## src/rtl/pat_gen_multi.sv

```systemverilog
`default_nettype none
// ============================================================================
// Module   : pat_gen_multi
// Purpose  : Multi-mode test-pattern source (up-count, down-count, Galois
//            LFSR, walking-one) presented as a valid/ready stream, with a
//            wrap pulse and a saturating handshake counter.
// Options  : define PAT_GEN_ERR_INJ_EN to add inj_err_i, which flips bit 0
//            of exactly one word while the true sequence keeps running in a
//            shadow register.
// Revision : 1.0 - initial release
// ============================================================================
module pat_gen_multi #(
    parameter int unsigned        WIDTH_G     = 8,
    parameter int unsigned        CNT_W_G     = 16,
    parameter logic [WIDTH_G-1:0] LFSR_POLY_G = 8'hB8,
    parameter logic [WIDTH_G-1:0] SEED_G      = 8'h01
) (
    input  logic               clk_i,
    input  logic               rst_i,
    input  logic               en_i,
    input  logic               restart_i,
    input  logic [1:0]         mode_i,
    input  logic [WIDTH_G-1:0] lim_i,
    input  logic               ready_i,
`ifdef PAT_GEN_ERR_INJ_EN
    input  logic               inj_err_i,
`endif
    output logic [WIDTH_G-1:0] data_o,
    output logic               valid_o,
    output logic               wrap_o,
    output logic [CNT_W_G-1:0] word_cnt_o,
    output logic               busy_o
);

    localparam logic [1:0] C_MODE_UP   = 2'd0;
    localparam logic [1:0] C_MODE_DOWN = 2'd1;
    localparam logic [1:0] C_MODE_LFSR = 2'd2;

    typedef enum logic [1:0] {
        ST_IDLE = 2'd0,
        ST_LOAD = 2'd1,
        ST_RUN  = 2'd2
    } state_t;

    // A zero seed would lock the LFSR; a 1-bit word cannot rotate.
    generate
        if (SEED_G == '0) begin : g_seed_zero
            $error("pat_gen_multi: SEED_G must be nonzero");
        end
        if (WIDTH_G < 2) begin : g_width_small
            $error("pat_gen_multi: WIDTH_G must be at least 2");
        end
    endgenerate

    // Successor of d in the given mode; illegal states recover to a legal word.
    function automatic logic [WIDTH_G-1:0] next_val(input logic [1:0]         mode,
                                                     input logic [WIDTH_G-1:0] d,
                                                     input logic [WIDTH_G-1:0] lim);
        logic [WIDTH_G-1:0] nv;
        case (mode)
            C_MODE_UP:   nv = (d >= lim) ? '0 : d + 1'b1;
            C_MODE_DOWN: nv = ((d == '0) || (d > lim)) ? lim : d - 1'b1;
            C_MODE_LFSR: nv = (d == '0) ? SEED_G
                                        : ((d >> 1) ^ (d[0] ? LFSR_POLY_G : '0));
            default:     nv = ((d != '0) && ((d & (d - 1'b1)) == '0))
                                ? {d[WIDTH_G-2:0], d[WIDTH_G-1]}
                                : {{(WIDTH_G-1){1'b0}}, 1'b1};
        endcase
        return nv;
    endfunction

    // First word of a sequence; also the value that marks a wrap.
    function automatic logic [WIDTH_G-1:0] load_val(input logic [1:0]         mode,
                                                     input logic [WIDTH_G-1:0] lim);
        logic [WIDTH_G-1:0] lv;
        case (mode)
            C_MODE_UP:   lv = '0;
            C_MODE_DOWN: lv = lim;
            C_MODE_LFSR: lv = SEED_G;
            default:     lv = {{(WIDTH_G-1){1'b0}}, 1'b1};
        endcase
        return lv;
    endfunction

    state_t             state_q, state_d;
    logic [1:0]         mode_q, mode_d;
    logic [WIDTH_G-1:0] data_q, data_d;
    logic               wrap_q, wrap_d;
    logic [CNT_W_G-1:0] cnt_q, cnt_d;
    logic               pend_q, pend_d;

    logic               w_hs;
    logic [WIDTH_G-1:0] w_cur;
    logic [WIDTH_G-1:0] w_next;
    logic [WIDTH_G-1:0] w_out_next;

    assign w_hs   = (state_q == ST_RUN) & ready_i;
    assign w_next = next_val(mode_q, w_cur, lim_i);

`ifdef PAT_GEN_ERR_INJ_EN
    logic [WIDTH_G-1:0] shadow_q, shadow_d;

    // The sequence advances from the shadow so a corrupted word never propagates.
    assign w_cur      = shadow_q;
    assign w_out_next = w_next ^ {{(WIDTH_G-1){1'b0}}, inj_err_i};
`else
    assign w_cur      = data_q;
    assign w_out_next = w_next;
`endif

    // Next-state and datapath: LOAD initialises, RUN advances only on handshakes.
    always_comb begin
        state_d = state_q;
        mode_d  = mode_q;
        data_d  = data_q;
        wrap_d  = 1'b0;
        cnt_d   = cnt_q;
        pend_d  = pend_q;
`ifdef PAT_GEN_ERR_INJ_EN
        shadow_d = shadow_q;
`endif
        case (state_q)
            ST_IDLE: begin
                if (en_i) begin
                    state_d = ST_LOAD;
                end
            end
            ST_LOAD: begin
                mode_d  = mode_i;
                data_d  = load_val(mode_i, lim_i);
                cnt_d   = '0;
                pend_d  = 1'b0;
                state_d = ST_RUN;
`ifdef PAT_GEN_ERR_INJ_EN
                shadow_d = load_val(mode_i, lim_i);
`endif
            end
            ST_RUN: begin
                if (restart_i) begin
                    pend_d = 1'b1;
                end
                if (w_hs) begin
                    cnt_d = (&cnt_q) ? cnt_q : cnt_q + 1'b1;
                    if (!en_i) begin
                        state_d = ST_IDLE;
                    end else if (pend_q || restart_i) begin
                        state_d = ST_LOAD;
                    end else begin
                        data_d = w_out_next;
                        wrap_d = (w_next == load_val(mode_q, lim_i));
`ifdef PAT_GEN_ERR_INJ_EN
                        shadow_d = w_next;
`endif
                    end
                end
            end
            default: state_d = ST_IDLE;
        endcase
    end

    // State and datapath registers; reset clears everything immediately.
    always_ff @(posedge clk_i or posedge rst_i) begin
        if (rst_i) begin
            state_q <= ST_IDLE;
            mode_q  <= C_MODE_UP;
            data_q  <= '0;
            wrap_q  <= 1'b0;
            cnt_q   <= '0;
            pend_q  <= 1'b0;
        end else begin
            state_q <= state_d;
            mode_q  <= mode_d;
            data_q  <= data_d;
            wrap_q  <= wrap_d;
            cnt_q   <= cnt_d;
            pend_q  <= pend_d;
        end
    end

`ifdef PAT_GEN_ERR_INJ_EN
    // Shadow copy of the uncorrupted sequence value.
    always_ff @(posedge clk_i or posedge rst_i) begin
        if (rst_i) begin
            shadow_q <= '0;
        end else begin
            shadow_q <= shadow_d;
        end
    end
`endif

    assign data_o     = data_q;
    assign valid_o    = (state_q == ST_RUN);
    assign wrap_o     = wrap_q;
    assign word_cnt_o = cnt_q;
    assign busy_o     = (state_q != ST_IDLE);

endmodule
`default_nettype wire

```

## config.mk

```make
export PLATFORM = ihp-sg13g2
export DESIGN_NAME = pat_gen_multi
export DESIGN_NICKNAME = d
export VERILOG_FILES = /design/src/rtl/pat_gen_multi.sv
export SDC_FILE = /design/constraint.sdc
export NUM_CORES = 1
export LEC_CHECK = 0
export ABC_AREA = 1
export BUFFER_PORTS_ARGS = -buffer_cell sg13g2_buf_2
export CORE_ASPECT_RATIO = 1.2
export CORE_MARGIN = 30
export CORE_UTILIZATION = 46
export DETAILED_ROUTE_END_ITERATION = 8
export PLACE_DENSITY = 0.67
export SLEW_MARGIN = 30
export SYNTH_ARGS = -nofsm -noshare
export SYNTH_HDL_FRONTEND = slang
export SYNTH_SLANG_ARGS = --single-unit
```

## constraint.sdc

```tcl
create_clock -name clk_i -period 2.2 [get_ports clk_i]
set_input_delay 0.33 -clock clk_i [delete_from_list [all_inputs] [get_ports clk_i]]
set_output_delay 0.33 -clock clk_i [all_outputs]
set_load 0.1 [all_outputs]
```

After elaboration in Yosys (flattened, before gate mapping). Cells that the tools add are included.

Add/sub/neg operators: 3. $lt $le $gt $ge: 2. Equal/unequal tests: 13. Mux-type cells: 30. Bitwise operators: 3. Reductions and logical operators: 16.

Operator list (count): 2-to-1 mux 8 bit (12); one-hot mux 8 bit (2 select lines) (3); 2-to-1 mux 16 bit (2); one-hot mux 16 bit (2 select lines) (1); one-hot mux 8 bit (3 select lines) (1); adder 16 x 1 -> 16 bit, second input constant (1); logical NOT 8 bit (2); AND reduction 16 bit (1); inequality test 2 bit, second input constant (5); adder 8 x 1 -> 8 bit, second input constant (1); bitwise AND 8 bit (1); == test 8 bit (1); greater-or-equal comparator 8 bit (1); > comparator 8 bit (1); 2-to-1 mux 2 bit (4); nonzero test 8 bit (1); subtractor 8 x 1 -> 8 bit, second input constant (1); bitwise XOR 7 x 8 -> 8 bit (1); == test 2 x 1 -> 1 bit, second input constant (3); logical NOT 2 bit (3); one-hot mux 2 bit (3 select lines) (1); AND reduction 3 bit (2); 2-to-1 mux 1 bit (5); == test 2 bit, second input constant (2); other kinds (9) (11).

Register bits: 30. Input bits: 15. Output and inout port bits: 27. Logic and storage cells: 73.

Longest topological paths before layout. Gate-level depths: netlist of the first run.

Word-level depth: 11. Gate-level depth with buffers: 19. Mapped depth without buffers: 18.

Least setup slack after synthesis of the first run. OpenSTA, ideal clock, no wires.

Path kind: register to register. From: reg cnt_q[0], in the netlist word_cnt_o[0]. To: reg cnt_q[1], in the netlist word_cnt_o[1]. Library setup time: 121 ps. Arrival: 1990 ps. Data required time: 2079 ps. Setup slack: 89 ps. Cell stages (with the launch flop): 16. Buffers on the path: 2. Clock period less this slack: 2111 ps. Cells stage by stage: dfrbpq_1 -> nand3_1 -> nor2b_2 -> nand4_1 -> nor2b_2 -> nand2_2 -> nor2b_2 -> nand3_1 -> nor3_2 -> nand3_1 -> nand3_1 -> buf_4 -> nand2_2 -> buf_4 -> nand2_1 -> nand2_1.

Word-level cells in the longest chain between the ends: 4. Elaborated cells between the ends (all ways): 7. Those cells by class: add/sub (1); eq/ne (1); mux (3); reduce/logical (2).

RTL lines: from (decl) (RTL line 89) `logic [CNT_W_G-1:0] cnt_q, cnt_d;`; from (signal assigned) (RTL line 175) `cnt_q <= cnt_d;`; adder 16 x 1 -> 16 bit (RTL line 143) `cnt_d = (&cnt_q) ? cnt_q : cnt_q + 1'b1;`; 2-to-1 mux 16 bit (RTL line 143); 2-to-1 mux 16 bit (RTL line 142) `if (w_hs) begin`; one-hot mux 16 bit (2 select lines) (RTL line 122) `case (state_q)`.

Several ways; a longest one is shown, not always the timed one. The select of a mux whose other input is x is not followed. A chain may end at the register's enable or synchronous reset.

Worst setup path in the final report of the first run.
From: reg cnt_q[0], in the netlist word_cnt_o[0]. To: reg cnt_q[4], in the netlist word_cnt_o[4].

The elaborated chain is that of the path after synthesis.

==> results.yml, run 1 <==
critical_path:
  crit_fanout: 8
  critPathCaptureType: "flip-flop"
  worstPathArrival_ns: 2.11
  crit_top_cell: "nand3_1"
  path_class: "reg -> reg"
  path_delay_family: "simple AND/OR/NAND/NOR gates"
  cp-start-kind: "flip-flop"
  path_buf_inv: 1
  slowest_stage: "dfrbpq_1"
  crit_chain: "nand3_1 > nor2b_2 > nand4_1 > nor2b_2 > nand2_2 > nor2b_2 > nand3_1 > nor3_2 > nand3_1 > nand3_1 > nand2_2 > buf_2 > nand2_1 > nand2_1"
  max_stage_delay_ns: 0.24
  required_ns: 2.30
pwr:
  p_leak_nw: 299
  ir_worst_vdd_mv: 9.74
  power_density_mw_per_mm2: 583
finish:
  drive_gt1_share_pct: 12.2
  syn2layout_area_growth_pct: 13.9
  antenna_cells: 0
  final_area_mm2: 0.00531
  fin_nets: 514
drt:
  vias: 2850
  dr.first_iter.drc_count: 188
  drc_errors: 0
  routed_via_density: 5.71
  wl_um: 10900
  wl_per_cell_um: 21.8
  ant_nets: 0
  first_pass_iters: 4
die:
  initial_core_util_pct: 46.6
  rows: 29
  io_pins: 42
  die_y_um: 170
  die_area_mm2: 0.0259
  die_w_um: 152
  core_region_area_mm2: 0.0100
  nWellTaps: 0
sta:
  tns_ns: 0
  fin_skew_ns: 0.00666
  timing.final.crit_period_ns: 2.01
  worstMarginPinSlew_ns: 0.525
  rsz0062_at_grt: "no"
  drv_fanout: 0
  setup_violations: 0
  finalHoldViolCount: 0
  fmax_ghz: 0.497
  relSlewSlack_pct: 79.1
  slew_violations: 0
  final.period_utilization_pct: 91.5
cts:
  cts_buffers: 9
  htree_levels: 3
  clockBufferDepth: 2
  clock_latency_ns: 0.22
  clk_pin_slew_ns: 0.04
  cts_tree: "built"
  cts_num_sinks: 30
  root_buffer: "buf_4"
  hold_buffers: 0
place:
  port_buffers: 41
  place_congestion: 0.486
  placed_area_mm2: 0.00514
  dpl.hpwl_um: 8730
job:
  max_cap_viol_count: 0
status:
  status: "complete, no violations"
logic_synthesis:
  synth-seq-cells: 30
  syn-num-nets: 440
  synthFlopType: "dfrbpq_1"
  seq_area_frac_synth_pct: 31.5
  syn-cell-area_mm2: 0.00466
  synth_warnings: 1
  ys_types: 25
  avgSynthCellArea_um2: 11.0
  synthCells: 425
hold_path:
  min_path_type: "in -> reg"
global_routing:
  grt_pass1_wl_um: 17000
  grt_util_all_layers_pct: 5.82
  grt_pass1_vias: 2741
  grt_max_degree: 9
  antenna_found_initial: 0
  overflow: 0
state kept, by name, indices dropped and copies added, names as in the netlist:
| name | cells |
|---|---|
| wrap_o | 1 |
| state_q | 2 |
| pend_q | 1 |
| data_o | 8 |
| mode_q | 2 |
| word_cnt_o | 16 |
cell families after synthesis:
kind of cell | after synthesis | synth area share, %
AND/OR/NAND/NOR | 281 | 47.7
XOR/XNOR | 14 | 4.36
buffers and inverters | 58 | 7.79
AO/OA/AOI/OAI | 42 | 8.56
flip-flops | 30 | 31.5
layer usage:
metal	vias to the layer above	track usage (%)	wire [um]
Metal5	-	0	0
Metal4	0	0.0532	562
Metal3	80	7.97	4330
Metal2	1246	16.4	5990
Metal1	1524	-	-
worst paths after layout:
check / depth (start not counted) / to / from / slack, ns
setup / recovery: 14 / word_cnt_o[4] / word_cnt_o[0] / 0.19
min in group asynchronous: 2 / mode_q[1] / rst_i / 0.41
setup reg to reg: 14 / word_cnt_o[4] / word_cnt_o[0] / 0.19
hold / removal: 3 / pend_q / restart_i / 0.29
max in group asynchronous: 4 / data_o[7] / rst_i / 1.32
hold reg to reg: 2 / pend_q / pend_q / 0.30
worst reg2reg max path, stage by stage (launching register included):
cell and delay [ns]:
dfrbpq_1 0.24, nand3_1 0.16, nor2b_2 0.11, nand4_1 0.17, nor2b_2 0.11, nand2_2 0.07, nor2b_2 0.09, nand3_1 0.15
nor3_2 0.17, nand3_1 0.12, nand3_1 0.14, nand2_2 0.12, buf_2 0.15, nand2_1 0.05, nand2_1 0.04
cells in the mapped netlist, drive strengths merged (5+ instances only):
cell / count / share of area (%)
nor3: 20 / 4.2
nand3: 43 / 8.4
o21ai: 12 / 2.3
nor2: 77 / 12
nand2: 124 / 19
dfrbpq: 30 / 32
xnor2: 9 / 2.8
buf: 10 / 2.1
xor2: 5 / 1.6
a22oi: 7 / 1.6
nor2b: 9 / 2.0
a21oi: 22 / 4.3
inv: 48 / 5.7
layout make-up:
type	count	area, um2
Clock buffer	9	131
Clock inverter	2	10.9
Inverter	48	265
Multi-Input combinational cell	337	2830
Sequential cell	30	1470
Fill cell	665	4690
Timing Repair Buffer	73	606
where the power goes:
group	internal, mW	switching, mW	total (mW)
Sequential	0.924	0.107	1.03
Clock	0.152	0.134	0.286
Combinational	0.515	1.26	1.78
Total	1.59	1.50	3.09
cells in the final DEF (no fill, tap or decap), types with 2 or more instances in the layout:
cell type and n:
nand3_1 43, nand2b_1 3, nor2b_1 6, a22oi_1 7
o21ai_1 12, nand2_2 2, xor2_1 5, buf_4 9
inv_2 2, nor3_2 2, buf_1 31, and2_1 3
nor3_1 18, nor2_1 76, dfrbpq_1 30, nor2b_2 3
xnor2_1 9, a21oi_1 22, nand2_1 122, buf_2 42
inv_1 48
stage by stage:
stage               std cells  hold slack [ns]  util, %  setup WS [ns]  total power, mW
detailed placement        484            0.300     51.4          0.217             2.80
floorplan                 425            0.277        -         0.0893             2.36
CTS                       495            0.265     52.8          0.198             3.10
finish                    499            0.286     53.1          0.188             3.09
global route              499            0.257     53.1         0.0178             3.33
global placement          484            0.292     51.4          0.297             2.78
what timing repair did:
action,CTS,global route
setup endpoints to repair,0,8
resized for setup,0,1
setup buffers,0,4
No activity file was read; power rests on OpenSTA's default activity.
==> inputs of run 2 (changes only) <==
--- a/config.mk
+++ b/config.mk
@@ -8,7 +8,7 @@
 export ABC_AREA = 1
 export BUFFER_PORTS_ARGS = -buffer_cell sg13g2_buf_2
 export CORE_ASPECT_RATIO = 1.2
-export CORE_MARGIN = 30
+export CORE_MARGIN = 18
 export CORE_UTILIZATION = 46
 export DETAILED_ROUTE_END_ITERATION = 8
 export PLACE_DENSITY = 0.67
==> results.yml, run 2 (same netlist as run 1, synthesis figures left out) <==
status:
  status: "complete, no violations"
die:
  core_region_area_mm2: 0.00965
  die_y_um: 146
  rows: 28
  die_area_mm2: 0.0187
  initial_core_util_pct: 48.3
  io_pins: 42
  die_w_um: 128
  nWellTaps: 0
finish:
  fillers: 595
  fin_nets: 505
  largest_register_ff_count: 16
  syn2layout_area_growth_pct: 12.5
  post-route-util_pct: 54.3
  antenna_cells: 0
  final_common_cell: "nand2_1"
  final_area_mm2: 0.00524
  drive_gt1_share_pct: 12.2
  layout_common_cells: "122 x nand2_1, 76 x nor2_1, 48 x inv_1"
drt:
  drc_errors: 0
  routed_via_density: 5.79
  first_pass_iters: 4
  ant_nets: 0
  vias: 2835
  wl_per_cell_um: 21.3
  dr.first_iter.drc_count: 208
  wl_um: 10400
place:
  port_buffers: 41
  place_congestion: 0.486
  preCtsSetupSlack_ns: 0.255
  placed_area_mm2: 0.00509
  dpl.hpwl_um: 8390
cts:
  htree_levels: 3
  clk_pin_slew_ns: 0.04
  root_buffer: "buf_4"
  cts_tree: "built"
  cts-resized-gates: 0
  cts_num_sinks: 30
  clockBufferDepth: 2
  cts_buffers: 9
  clock_latency_ns: 0.23
sta:
  worstMarginPinSlew_ns: 0.603
  setup_violations: 0
  slew_violations: 0
  worst_slack_ns: 0.245
  drv_fanout: 0
  timing.final.crit_period_ns: 1.95
  fmax_ghz: 0.512
  tns_ns: 0
  rsz0062_at_grt: "no"
  finalHoldViolCount: 0
  final.period_utilization_pct: 88.9
  fin_skew_ns: 0.00986
  relSlewSlack_pct: 75.9
critical_path:
  path_class: "reg -> reg"
  path_depth: 16
  crit_top_cell: "nand2_1"
  path_buf_inv: 2
  critPathCaptureType: "flip-flop"
  path_delay_family: "simple AND/OR/NAND/NOR gates"
  crit_fanout: 7
  max_stage_delay_ns: 0.30
  reg2reg_depth: 16
  cp-start-kind: "flip-flop"
  required_ns: 2.30
  worstPathArrival_ns: 2.05
  crit_chain: "inv_1 > nand3_1 > buf_1 > o21ai_1 > nand2_1 > nor2_1 > nand3_1 > nor2_1 > nor2_1 > nand2_1 > nand2_1 > nand2_1 > nand2_1 > nor2_1 > nand2_1 > nor2_1"
  slowest_stage: "nand3_1"
pwr:
  ir_worst_vdd_mv: 6.96
  total_power_mw: 3.07
  power_density_mw_per_mm2: 586
  p_leak_nw: 292
global_routing:
  grt_pass1_vias: 2788
  overflow: 0
  grt_util_all_layers_pct: 8.14
  grt_max_degree: 9
  antenna_found_initial: 0
  grt_pass1_wl_um: 17200
hold_path:
  min_path_cells: 3
  min_path_type: "in -> reg"
job:
  max_cap_viol_count: 0
run 2: cell count changes in the layout (fill, tap and decap cells not counted):
cell / delta
buf_1: -8
buf_2: -1
run 2: cell type report:
cell class | count | area [um2] | area share (%)
flip-flops and latches | 30 | 1470 | 28.0
clock inverters | 2 | 10.9 | 0.208
repair buffers | 64 | 539 | 10.3
multi-input cells | 337 | 2830 | 53.9
clock buffers | 9 | 131 | 2.49
inverters | 48 | 265 | 5.05
run 2: power by group:
part           total [mW]  internal (mW)  switching, mW
registers            1.05          0.924          0.129
clock network       0.297          0.152          0.144
logic                1.72          0.501           1.22
run 2: worst reg2reg max path: cells and delay by family, from the launching register on:
kind	cells	stage delay [ns]
buffers and inverters	2	0.27
AO/OA/AOI/OAI	1	0.12
flip-flops	1	0.24
AND/OR/NAND/NOR	13	1.21
run 2: timing repair:
item                                    CTS  global route
endpoints found under the setup margin    0             1
setup buffers                             0             2
hold buffers                              0             0
run 2: metal layers:
metal	vias up	GRT usage, %	wire length, um
Metal5	-	0	0
Metal4	0	0	346
Metal2	1264	22.3	5890
Metal3	71	11.4	4190
Metal1	1500	-	-
run 2: worst paths after layout:
kind	from	endpoint	slack (ns)
worst max-delay path	data_o[3]	wrap_o	0.25
worst min-delay path	mode_i[1]	mode_q[1]	0.29
worst max register to register	data_o[3]	wrap_o	0.25
worst min register to register	pend_q	pend_q	0.30
max in group asynchronous	rst_i	data_o[5]	1.30
min in group asynchronous	rst_i	word_cnt_o[4]	0.37
run 2: metrics by stage:
step           instances  hold slack, ns
2_1_floorplan        425           0.277
3_3_place_gp         477           0.290
3_5_place_dp         477           0.297
4_1_cts              488           0.283
5_1_grt              490           0.286
6_report             490           0.292
